<file path="src/rtl/hazard_fwd_ctrl.sv">
// Hazard and forwarding controller for a 5-stage pipeline: tracks EX/MEM destinations,
// raises a one-cycle load-use stall and registers the EX operand forwarding selects.
module hazard_fwd_ctrl #(
  parameter int CNT_W = 16
) (
  input  logic             clk,
  input  logic             rst_n,
  input  logic             id_valid,
  input  logic [4:0]       id_rs1,
  input  logic [4:0]       id_rs2,
  input  logic             id_use_rs1,
  input  logic             id_use_rs2,
  input  logic [4:0]       id_rd,
  input  logic             id_reg_write,
  input  logic             id_mem_read,
  input  logic             flush,
  output logic [1:0]       fwd_a,
  output logic [1:0]       fwd_b,
  output logic             stall,
  output logic             ex_bubble,
  output logic [CNT_W-1:0] stall_count
);

  localparam logic [1:0] SEL_RF  = 2'b00;
  localparam logic [1:0] SEL_EX  = 2'b01;
  localparam logic [1:0] SEL_MEM = 2'b10;

  logic       r_ex_valid, r_ex_rw, r_ex_mr;
  logic [4:0] r_ex_rd;
  logic       r_mem_valid, r_mem_rw, r_mem_mr;
  logic [4:0] r_mem_rd;
  logic [1:0] r_fwd_a, r_fwd_b;
  logic       r_ex_bubble;
  logic [CNT_W-1:0] r_stall_count;

  logic       w_ex_match_a, w_ex_match_b, w_mem_match_a, w_mem_match_b;
  logic [1:0] w_sel_a, w_sel_b;
  logic       w_stall, w_issue;

  // x0 is excluded here, so it can never be forwarded from either stage.
  function automatic logic producerMatch(input logic valid, input logic rw,
                                         input logic [4:0] rd, input logic [4:0] src,
                                         input logic use_src);
    return valid & rw & (rd != 5'd0) & (rd == src) & use_src;
  endfunction

  assign w_ex_match_a  = producerMatch(r_ex_valid,  r_ex_rw,  r_ex_rd,  id_rs1, id_use_rs1);
  assign w_ex_match_b  = producerMatch(r_ex_valid,  r_ex_rw,  r_ex_rd,  id_rs2, id_use_rs2);
  assign w_mem_match_a = producerMatch(r_mem_valid, r_mem_rw, r_mem_rd, id_rs1, id_use_rs1);
  assign w_mem_match_b = producerMatch(r_mem_valid, r_mem_rw, r_mem_rd, id_rs2, id_use_rs2);

  assign w_sel_a = w_ex_match_a ? SEL_EX : (w_mem_match_a ? SEL_MEM : SEL_RF);
  assign w_sel_b = w_ex_match_b ? SEL_EX : (w_mem_match_b ? SEL_MEM : SEL_RF);

  // Flush overrides a load-use hazard; reset forces stall low.
  assign w_stall = rst_n & id_valid & ~flush & r_ex_mr & (w_ex_match_a | w_ex_match_b);
  assign w_issue = id_valid & ~w_stall & ~flush;

  always_ff @(posedge clk) begin
    if (!rst_n) begin
      r_ex_valid    <= 1'b0;
      r_ex_rw       <= 1'b0;
      r_ex_mr       <= 1'b0;
      r_ex_rd       <= 5'd0;
      r_mem_valid   <= 1'b0;
      r_mem_rw      <= 1'b0;
      r_mem_mr      <= 1'b0;
      r_mem_rd      <= 5'd0;
      r_fwd_a       <= SEL_RF;
      r_fwd_b       <= SEL_RF;
      r_ex_bubble   <= 1'b0;
      r_stall_count <= '0;
    end else begin
      r_mem_valid <= r_ex_valid;
      r_mem_rw    <= r_ex_rw;
      r_mem_mr    <= r_ex_mr;
      r_mem_rd    <= r_ex_rd;
      if (w_issue) begin
        r_ex_valid  <= 1'b1;
        r_ex_rw     <= id_reg_write;
        r_ex_mr     <= id_mem_read;
        r_ex_rd     <= id_rd;
        r_fwd_a     <= w_sel_a;
        r_fwd_b     <= w_sel_b;
        r_ex_bubble <= 1'b0;
      end else begin
        r_ex_valid  <= 1'b0;
        r_ex_rw     <= 1'b0;
        r_ex_mr     <= 1'b0;
        r_ex_rd     <= 5'd0;
        r_fwd_a     <= SEL_RF;
        r_fwd_b     <= SEL_RF;
        r_ex_bubble <= w_stall | flush;
      end
      if (w_stall && (r_stall_count != {CNT_W{1'b1}}))
        r_stall_count <= r_stall_count + 1'b1;
    end
  end

  assign fwd_a       = r_fwd_a;
  assign fwd_b       = r_fwd_b;
  assign stall       = w_stall;
  assign ex_bubble   = r_ex_bubble;
  assign stall_count = r_stall_count;

endmodule

</file>
<file path="config.mk">
export PLATFORM = asap7
export DESIGN_NAME = hazard_fwd_ctrl
export DESIGN_NICKNAME = d
export VERILOG_FILES = /design/src/rtl/hazard_fwd_ctrl.sv
export SDC_FILE = /design/constraint.sdc
export NUM_CORES = 1
export LEC_CHECK = 0
export BUFFER_PORTS_ARGS = -buffer_cell BUFx2_ASAP7_75t_R
export CAP_MARGIN = 5
export CORE_MARGIN = 2
export CORE_UTILIZATION = 30
export CORNER = TC
export DETAILED_ROUTE_END_ITERATION = 8
export HOLD_SLACK_MARGIN = 5.0
export MAX_ROUTING_LAYER = M5
export PLACE_DENSITY = 0.56
export SYNTH_ARGS = -nofsm -noshare
export SYNTH_HDL_FRONTEND = slang
export SYNTH_SLANG_ARGS = --single-unit
</file>
<file path="constraint.sdc">
# times in ps, capacitances in fF
create_clock -name clk -period 360 [get_ports clk]
set_input_delay 72 -clock clk [delete_from_list [all_inputs] [get_ports clk]]
set_output_delay 72 -clock clk [all_outputs]
set_load 3 [all_outputs]
</file>
==> results.md, run 1 <==
- Placement-stage worst setup slack: 9.06 ps
- Die Wd: 13.6 um
- IO buf count: 44
- Grt M2 use: around 8.3%
- Area growth, synth to finish: 25.3%
- M4 layer usage reported by global route: 1.80%
- DRT iter0 DRCs: 43
- Worst slew pin tran: 119 ps
- Wire length reported by the detailed router: 552 um
- Req. time, crit path: 288 ps
- Type of origin of the critical path: flip-flop
- Count of mapped cells out of synthesis: 208
- Effective utilization at floorplan: 31.6%
- Register bit count reported by yosys: 36
- Share of final-layout standard cells stronger than drive strength 1: 40.3%
- Via-to-Cell Ratio: ~5.7
- Worst reg2reg path depth: 6
- Worst EP arrival: 287 ps
- Number of synthesis warnings: 1
- Critical path capture point type: output pin
- Min-Delay Path Depth: 2
- Power Density: 7480 nW/um^2
- Maximum level of the CTS H-tree: 2
- Drt first pass iters: 4
- Worst R2R Setup Slack: between 15 and 20 ps
- Final worst-path cycle share: 99.6%
- Die outline area: 184 um^2
- Number of top-level pins: between 40 and 50
- Seq/Total Area, Yosys: 38.1%
- Clock transition at the registers of the reported paths: 39 ps
- Maximum number of pins on one net before global-route repair: 16
- Vias in the first global route: about 1800
- # DRC: 0
- Maximum buffer depth of the clock tree: 2
- Clk sinks: 36
- M3 global-route usage: 6.42%
- Post-detail-place hpwl: between 400 and 500 um
- Routed wire per std cell: about 1.7 um
- Synthesized area per cell: 0.132 um^2
- Std-Cell Core Area: 87.2 um^2
- Post-CTS Hold Fix Bufs: 0
- Number of standard-cell rows in the floorplan: 34
- Clock root buffer: BUFx2_ASAP7_75t_R
- Layout Nets: 285
- Path type of the worst setup path: flip-flop to output pin
- Most area-hungry cell type in the Yosys netlist: DFFHQNx1_ASAP7_75t_R
- Core Util, Final: between 30% and 40%
- Most instantiated cells after synthesis: 36 x DFFHQNx1_ASAP7_75t_R, 26 x INVx1_ASAP7_75t_R, 18 x AND3x1_ASAP7_75t_R
- Worst-case hold slack: 29.9 ps
- Global-route wire length before repair: approximately 870 um
- Clock latency at the later pin of the worst-skew pair: 54 ps
- Net Count, Synth: 231
- Antenna-violating nets left: 0
- Diode insertion count for antenna repair: 0
- Setup repair after global routing missed its margin: true
- Hold violation count in the final report: 0
- Largest fanout of any net on the critical path: 4
- Layer with the highest usage after global routing: M2
- Leak: 30.5 nW
- Total GRT Usage: 4.86%
- Post-Syn Area: 27.5 um^2
- Count of different cell masters after synthesis: 26
- Start point of the worst hold path: id_rd[1]
- Routed vias: 1881
- TritonCTS clock tree: done
- Overflow left after global routing: 0
- Peak supply drop: 0.00198 V
- Final worst setup slack: about 1.3 ps
- Clock period minus final worst setup slack: 359 ps
- Status: finished, final reports clean
- Asr flop ratio synth: 0%
- Dominant synthesized flop cell: DFFHQNx1_ASAP7_75t_R
- Hold worst-path end: r_ex_rd[1]
- Maxcap violations: 0
- Fin. max-slew vios: 0
- Startpoint of the worst-slack reg-to-reg timing path: r_ex_rd[2]
- Peak Freq: 2790 MHz
- Chip Height: between 10 and 15 um
- Share of the synthesized area in the top cell type: about two fifths
- Setup violation total in the final timing report: 0
- Library cell with the highest instance count after synthesis: DFFHQNx1_ASAP7_75t_R
- Worst slew margin relative to its limit: 62.7%
- Inserted Clock Buffers: 5
- Worst reg2reg endpoint: r_ex_mr
- Worst hold path class: primary input to flip-flop
- Layout Skew: 5.05 ps
- Gpl congestion: ~0.57
- Leading cell types by total area after synthesis: DFFHQNx1_ASAP7_75t_R 38%, XNOR2x2_ASAP7_75t_R 5.8%, XOR2x2_ASAP7_75t_R 5.8%
[layer usage]
metal,share of wire (%),routed length [um]
M7,0,0
M6,0,0
M5,7.1,39
M4,8.2,45
M3,40,222
M2,44,244
[kinds of logic (layout without fill, tap and decap cells)]
logic type,count (synthesis),count (layout),share of synthesized area (%)
and+or+nand+nor,89,89,32.0
buffers and inverters,37,92,7.57
DFF,36,36,38.1
AOI/OAI and AO/OA,26,26,10.6
xor gates and xnor gates,20,20,11.7
[critical path: stages (launching register included)]
cell                  delay, ps
DFFHQNx1_ASAP7_75t_R         73
XNOR2x2_ASAP7_75t_R          43
OR4x1_ASAP7_75t_R            42
NOR3x1_ASAP7_75t_R           19
OA211x2_ASAP7_75t_R          35
BUFx6f_ASAP7_75t_R           19
[stage by stage]
stage / power, mW / TNS, ps / instance area [um^2] / std cells
2_1_floorplan: 0.140 / 0 / 27.5 / 208
3_3_place_gp: 0.147 / 0 / 32.4 / 315
3_5_place_dp: 0.147 / 0 / 32.4 / 315
4_1_cts: 0.259 / -2.67 / 34.3 / 329
5_1_grt: 0.264 / -10.9 / 34.5 / 331
6_report: 0.258 / 0 / 34.5 / 331
[cell usage in the layout, fill, tap and decap left out, types with 3 or more instances in the layout]
cell,netlist,layout
NOR3x1_ASAP7_75t_R,5,5
OR5x1_ASAP7_75t_R,3,3
AND2x2_ASAP7_75t_R,10,10
OR3x1_ASAP7_75t_R,3,3
INVx1_ASAP7_75t_R,26,26
AND4x1_ASAP7_75t_R,10,10
BUFx3_ASAP7_75t_R,5,13
AO21x1_ASAP7_75t_R,12,12
NOR2x1_ASAP7_75t_R,14,14
NAND2x1_ASAP7_75t_R,8,8
AND3x1_ASAP7_75t_R,18,18
NAND3x1_ASAP7_75t_R,3,3
AOI211x1_ASAP7_75t_R,3,3
OR4x1_ASAP7_75t_R,11,11
XNOR2x2_ASAP7_75t_R,10,10
XOR2x2_ASAP7_75t_R,10,10
DFFHQNx1_ASAP7_75t_R,36,34
BUFx2_ASAP7_75t_R,5,48
AOI21x1_ASAP7_75t_R,4,4
[what timing repair did]
| item | 4_1_cts | 5_1_grt |
|---|---|---|
| setup endpoints to repair | 1 | 10 |
| gates resized for setup | 4 | 0 |
| setup buffers | 6 | 2 |
| pin swaps | 6 | 1 |
[power by group]
group | switching (mW) | leakage [nW] | internal (mW)
Combinational | 0.00959 | 20.6 | 0.0129
Clock | 0.0446 | 1.90 | 0.0709
Sequential | 0.00128 | 8.02 | 0.119
[final cells by class]
type                            count  area, um^2
Inverter                           26        1.14
Fill cell                         442        52.8
Clock inverter                      1       0.102
Sequential cell                    36        10.5
Timing Repair Buffer               58        4.56
Multi-Input combinational cell    135        14.9
Tap cell                           68        1.98
Clock buffer                        7        1.24
[worst max-delay path by stage]
stage / startpoint / to / slack [ps] / cells after the start
floorplan: id_rs2[1] / stall / 69 / 5
global placement: id_rs1[2] / r_ex_rd[0] / 12 / 6
detailed placement: id_rs1[2] / r_ex_rd[0] / 9 / 6
CTS: r_ex_rd[1] / stall / -3 / 5
global route: r_ex_rd[1] / stall / -11 / 5
finish: r_ex_rd[1] / stall / 1 / 5
[registers in the layout (all words and copies together) (netlist names)]
name	flops
r_mem_rd	5
stall_count	16
ex_bubble	1
fwd_b	2
r_mem_rw	1
fwd_a	2
r_ex_rw	1
r_ex_rd	5
r_ex_valid	1
r_ex_mr	1
r_mem_valid	1
Note: power is estimated with default switching activity, not from simulation.
==> run 2, diff against run 1 <==
--- a/config.mk
+++ b/config.mk
@@ -7,6 +7,7 @@
 export LEC_CHECK = 0
 export BUFFER_PORTS_ARGS = -buffer_cell BUFx2_ASAP7_75t_R
 export CAP_MARGIN = 5
+export CORE_ASPECT_RATIO = 0.75
 export CORE_MARGIN = 2
 export CORE_UTILIZATION = 30
 export CORNER = TC
==> results.md, run 2 (same netlist as run 1, synthesis figures left out) <==
- Clk sinks: 36 (unchanged)
- Post-CTS Hold Fix Bufs: 0 (unchanged)
- Total Negative Setup Slacks: 0 ps (unchanged)
- Cell-by-cell trace of the critical path: XNOR2x2 -> OR4x1 -> NOR3x1 -> OA211x2 -> BUFx6f
- Power Density: 6880 nW/um^2 (-8.0%)
- Peak supply drop: 0.00229 V (+15%)
- Post-Layout Cell Count: 326 (-1.5%)
- Number of top-level pins: 45 (unchanged)
- Std-Cell Core Area: 88.8 um^2 (+1.8%)
- Start point of the worst hold path: id_rd[3]
- Placement-stage worst setup slack: 37.9 ps (+28.9 ps)
- Overflow left after global routing: 0 (unchanged)
- Type of origin of the critical path: flip-flop
- Worst-case hold slack: 31.4 ps (+1.53 ps)
- Post-detail-place hpwl: 459 um (-0.69%)
- Routed wire per std cell: 1.73 um (+3.6%)
- Antenna-violating nets left: 0 (unchanged)
- Clock transition at the registers of the reported paths: 23 ps (-16 ps)
- Status: finished, final reports clean
- Inserted Clock Buffers: 5 (unchanged)
- Leading cell types in the layout, fill and taps excluded: 43 x BUFx2_ASAP7_75t_R, 34 x DFFHQNx1_ASAP7_75t_R, 26 x INVx1_ASAP7_75t_R
- Die outline area: 185 um^2 (+0.43%)
- Die Wd: 15.1 um (+11%)
- Vias in the first global route: 1856 (+3.5%)
- Maximum level of the CTS H-tree: 2 (unchanged)
- Commonest non-fill, non-tap cell in the layout: BUFx2_ASAP7_75t_R
- Number of standard-cell rows in the floorplan: 30 (-12%)
- DRT iter0 DRCs: 35 (-19%)
- Wire length reported by the detailed router: 563 um (+2.0%)
- Total GRT Usage: 4.75% (-0.11 points)
- Worst slew margin relative to its limit: 62.7% (about the same)
- Maxcap violations: 0 (unchanged)
- Global-route wire length before repair: 868 um (-0.46%)
- Post-layout total power: 235 uW (-8.8%)
- Maximum number of pins on one net before global-route repair: 24 (+8)
- Share of final-layout standard cells stronger than drive strength 1: 41.0% (+0.67 points)
- Layout Nets: 288 (+1.1%)
- IO buf count: 44 (unchanged)
- Worst hold path class: primary input to flip-flop
- Area growth, synth to finish: 24.3%
- Via-to-Cell Ratio: 5.90 (+3.7%)
- Final worst-path cycle share: 98.3% (-1.3 points)
- Maximum buffer depth of the clock tree: 2 (unchanged)
- Fin. max-slew vios: 0 (unchanged)
- Clock root buffer: BUFx4_ASAP7_75t_R
- Critical Path Slowest Stage Cell: DFFHQNx1_ASAP7_75t_R
- Clock latency at the later pin of the worst-skew pair: 55 ps (about the same)
- Startpoint of the worst-slack reg-to-reg timing path: r_ex_rd[2]
- Setup violation total in the final timing report: 0 (unchanged)
- Req. time, crit path: 288 ps (about the same)
- Clock period minus final worst setup slack: 354 ps (-4.67 ps)
- Diode insertion count for antenna repair: 0 (unchanged)
- Path type of the worst setup path: flip-flop to output pin
- Critical path capture point type: output pin
- Number of flip-flops in the largest register: 16 (unchanged)
- Final worst setup slack: 5.96 ps (+4.67 ps)
- Leak: 30.5 nW (about the same)
- Total instance count after detailed placement: 306 (-2.9%)
- Gpl congestion: 0.623 (+9.1%)
- # DRC: 0 (unchanged)
- Largest fanout of any net on the critical path: 4 (unchanged)
- Peak Freq: 2820 MHz (+1.3%)
- Layout Skew: 2.83 ps (-2.21 ps)
- CP peak stage delay: 71 ps (-2 ps)
- Routed vias: 1922 (+2.2%)
- Setup repair after global routing missed its margin: true
- Worst slew pin tran: 119 ps (-0.00574 ps)
- Drt first pass iters: 2 (-2)
- Worst EP arrival: 282 ps (-5 ps)
- Start point of the critical path: r_ex_rd[1]
- TritonCTS clock tree: done
- Effective utilization at floorplan: 31.0% (-0.55 points)
- Chip Height: 12.3 um (-9.4%)
- Hold violation count in the final report: 0 (unchanged)
==> run 2: changes by cell type in the layout (fill, tap and decap cells not counted), sizes merged <==
cell  delta
BUF      +3
==> run 2: metal layers <==
metal	global-route usage (%)	share of wire, %	routed length (um)	vias to the layer above
M4	1.69	6.9	39	35
M7	-	0	0	-
M3	6.02	40	223	71
M1	-	-	-	820
M6	-	0	0	0
M2	8.31	45	256	996
M5	2.02	7.6	43	0
==> run 2: worst paths after layout <==
check | end | slack, ps | depth (start not counted)
setup / recovery | stall | 6 | 5
hold / removal | r_ex_rd[3] | 31 | 2
setup reg to reg | r_ex_mr | 41 | 6
hold reg to reg | r_mem_valid | 50 | 1
==> run 2: layout make-up <==
type / instances / area [um^2]
multi-input combinational: 135 / 14.9
inverter: 26 / 1.14
clock inverter: 1 / 0.102
timing repair buffer: 61 / 4.83
sequential: 36 / 10.5
clock buffer: 7 / 0.919
fill: 444 / 54.6
tap: 60 / 1.75
==> run 2: critical path: cells and delay by family (launching register included) <==
kind | cells | cell delay [ps]
compound gates | 1 | 33
xor+xnor | 1 | 44
simple gates | 2 | 57
buf+inv | 1 | 19
flops | 1 | 71
==> run 2: timing repair <==
item	in CTS	in global routing
endpoints found under the hold margin	0	0
gates cloned	0	0
endpoints found under the setup margin	1	1
pin swaps	4	7
gates resized for setup	2	2
setup buffers	3	9
==> run 2: metrics by stage <==
step / utilization, % / cell area [um^2]
floorplan: - / 27.5
global placement: 36.1 / 32.0
detailed placement: 36.1 / 32.0
CTS: 37.6 / 33.3
global route: 38.5 / 34.2
finish: 38.5 / 34.2
==> run 2: report_power, final <==
group	switching, mW	leakage, nW	internal (mW)	total [mW]
clock network	0.0419	1.34	0.0500	0.0919
registers	0.00139	8.02	0.119	0.120
logic	0.00959	21.1	0.0133	0.0229
==> run 3, diff against run 2 <==
--- a/config.mk
+++ b/config.mk
@@ -5,7 +5,7 @@
 export SDC_FILE = /design/constraint.sdc
 export NUM_CORES = 1
 export LEC_CHECK = 0
-export BUFFER_PORTS_ARGS = -buffer_cell BUFx2_ASAP7_75t_R
+export BUFFER_PORTS_ARGS = -buffer_cell BUFx4_ASAP7_75t_R
 export CAP_MARGIN = 5
 export CORE_ASPECT_RATIO = 0.75
 export CORE_MARGIN = 2
==> results.md, run 3 (same netlist as run 1, synthesis figures left out) <==
- Status: finished, final reports clean
- Setup violation total in the final timing report: 0 (unchanged)
- Post-detail-place hpwl: 467 um (+1.9%)
- Chip Height: 12.3 um (unchanged)
- Leading cell types in the layout, fill and taps excluded: 48 x BUFx4_ASAP7_75t_R, 34 x DFFHQNx1_ASAP7_75t_R, 26 x INVx1_ASAP7_75t_R
- Post-Layout Cell Count: 323 (-0.92%)
- Area growth, synth to finish: 28.6%
- Drt first pass iters: 4 (+2)
- Worst hold path class: primary input to flip-flop
- Total instance count after detailed placement: 305 (-0.33%)
- Worst reg2reg path depth: 6 (unchanged)
- Hold worst-path end: r_ex_rd[3]
- Maximum buffer depth of the clock tree: 2 (unchanged)
- Cell family with most CP delay: flip-flops
- Clock period minus final worst setup slack: 354 ps (+0.0842 ps)
- Worst slew pin tran: 126 ps (+6.95 ps)
- Clock transition at the registers of the reported paths: 24 ps (about the same)
- Core Util, Final: 39.9% (+1.3 points)
- Number of flip-flops in the largest register: 16 (unchanged)
- Min-Delay Path Depth: 2 (unchanged)
- Die outline area: 185 um^2 (unchanged)
- Worst reg2reg endpoint: r_ex_mr
- Die Wd: 15.1 um (unchanged)
- Antenna-violating nets left: 0 (unchanged)
- Critical path capture point type: output pin
- Peak supply drop: 0.00560 V (+150%)
- Type of origin of the critical path: flip-flop
- Clk sinks: 36 (unchanged)
- Worst EP arrival: 282 ps (about the same)
- Number of standard-cell rows in the floorplan: 30 (unchanged)
- Via-to-Cell Ratio: 5.99 (+1.6%)
- Hold violation count in the final report: 0 (unchanged)
- Clock root buffer: BUFx4_ASAP7_75t_R
- WP depth: 5 (unchanged)
- Std-Cell Core Area: 88.8 um^2 (unchanged)
- Routed vias: 1935 (+0.68%)
- Setup repair after global routing missed its margin: true
- Maximum number of pins on one net before global-route repair: 19 (-21%)
- Total Negative Setup Slacks: 0 ps (unchanged)
- Wire length reported by the detailed router: 576 um (+2.3%)
- Inserted Clock Buffers: 5 (unchanged)
- Fin. max-slew vios: 0 (unchanged)
- DRT iter0 DRCs: 37 (+5.7%)
- Routed wire per std cell: 1.78 um (+3.3%)
- Maximum level of the CTS H-tree: 2 (unchanged)
- Commonest non-fill, non-tap cell in the layout: BUFx4_ASAP7_75t_R
- Post-layout total power: 253 uW (+7.7%)
- TritonCTS clock tree: done
- Vias in the first global route: 1862 (+0.32%)
- Leak: 33.5 nW (+10%)
- Layout Nets: 285 (-1.0%)
- Worst-case hold slack: 38.5 ps (+7.12 ps)
- Layout Skew: 3.20 ps (+0.369 ps)
- Req. time, crit path: 288 ps (about the same)
- Peak Freq: 2820 MHz (about the same)
- Power Density: 7160 nW/um^2 (+4.1%)
- Global-route wire length before repair: 887 um (+2.2%)
- Critical Path Slowest Stage Cell: DFFHQNx1_ASAP7_75t_R
- Diode insertion count for antenna repair: 0 (unchanged)
- Cell-by-cell trace of the critical path: XNOR2x2 -> OR4x1 -> NOR3x1 -> OA211x2 -> BUFx6f
- Path type of the worst setup path: flip-flop to output pin
- Total GRT Usage: 4.90% (+0.15 points)
- Number of top-level pins: 45 (unchanged)
- Start point of the worst hold path: id_rd[3]
- Worst R2R Setup Slack: 15 ps (-26 ps)
- Worst slew margin relative to its limit: 60.6% (-2.2 points)
- Largest fanout of any net on the critical path: 4 (unchanged)
- Gpl congestion: 0.638 (+2.4%)
- CP peak stage delay: 70 ps (about the same)
- Clock latency at the later pin of the worst-skew pair: 56 ps (about the same)
- IO buf count: 44 (unchanged)
- Effective utilization at floorplan: 31.0% (unchanged)
- Buffers and inverters on the worst path: 1 (unchanged)
- Final worst-path cycle share: 98.4% (about the same)
- Share of final-layout standard cells stronger than drive strength 1: 40.3% (-0.67 points)
- # DRC: 0 (unchanged)
- Maxcap violations: 0 (unchanged)
- Startpoint of the worst-slack reg-to-reg timing path: r_ex_rd[2]
- Overflow left after global routing: 0 (unchanged)
-- run 3: worst reg2reg max path, stage by stage, from the launching register on --
cell and delay (ps):
DFFHQNx2_ASAP7_75t_R 72, BUFx3_ASAP7_75t_R 27, XNOR2x2_ASAP7_75t_R 38, OR4x1_ASAP7_75t_R 45
OAI22x1_ASAP7_75t_R 39, AOI211x1_ASAP7_75t_R 75, AND2x2_ASAP7_75t_R 46
-- run 3: worst max path at each step --
stage,from,end,slack [ps]
floorplan,id_rs2[1],stall,69
finish,r_ex_rd[4],stall,6
global route,r_ex_rd[0],stall,-2
CTS,r_ex_rd[4],stall,5
global placement,id_rs1[2],r_ex_rd[0],16
detailed placement,id_rs1[2],r_ex_rd[2],11
-- run 3: layout make-up --
cell class / count / area [um^2]
fillers: 445 / 53.4
multi-input cells: 135 / 14.9
flip-flops and latches: 36 / 10.5
repair buffers: 58 / 5.82
well taps: 60 / 1.75
clock buffers: 7 / 1.15
inverters: 26 / 1.14
clock inverters: 1 / 0.0729
-- run 3: per-layer routing --
| layer | track usage [%] | wire [um] | vias to the layer above |
|---|---|---|---|
| M5 | 2.11 | 47 | 0 |
| M7 | - | 0 | - |
| M6 | - | 0 | 0 |
| M2 | 8.74 | 260 | 982 |
| M3 | 6.09 | 220 | 103 |
| M1 | - | - | 814 |
| M4 | 1.71 | 48 | 36 |
-- run 3: what timing repair did --
action,4_1_cts,5_1_grt
resized for setup,3,1
hold buffers,0,0
pin swaps,9,2
endpoints found under the setup margin,1,8
setup buffers,8,2
-- run 3: per-stage QoR --
stage          cell area (um^2)  worst slack [ps]
2_1_floorplan              27.5              69.2
3_3_place_gp               33.2              15.7
3_5_place_dp               33.2              11.1
4_1_cts                    35.2              5.30
5_1_grt                    35.4             -2.33
6_report                   35.4              5.87
-- run 3: where the power goes --
part           total, mW  switching [mW]  leakage [nW]  internal [mW]
sequential         0.120         0.00136          8.02          0.119
clock              0.108          0.0427          1.70         0.0654
combinational     0.0249         0.00951          23.8         0.0154
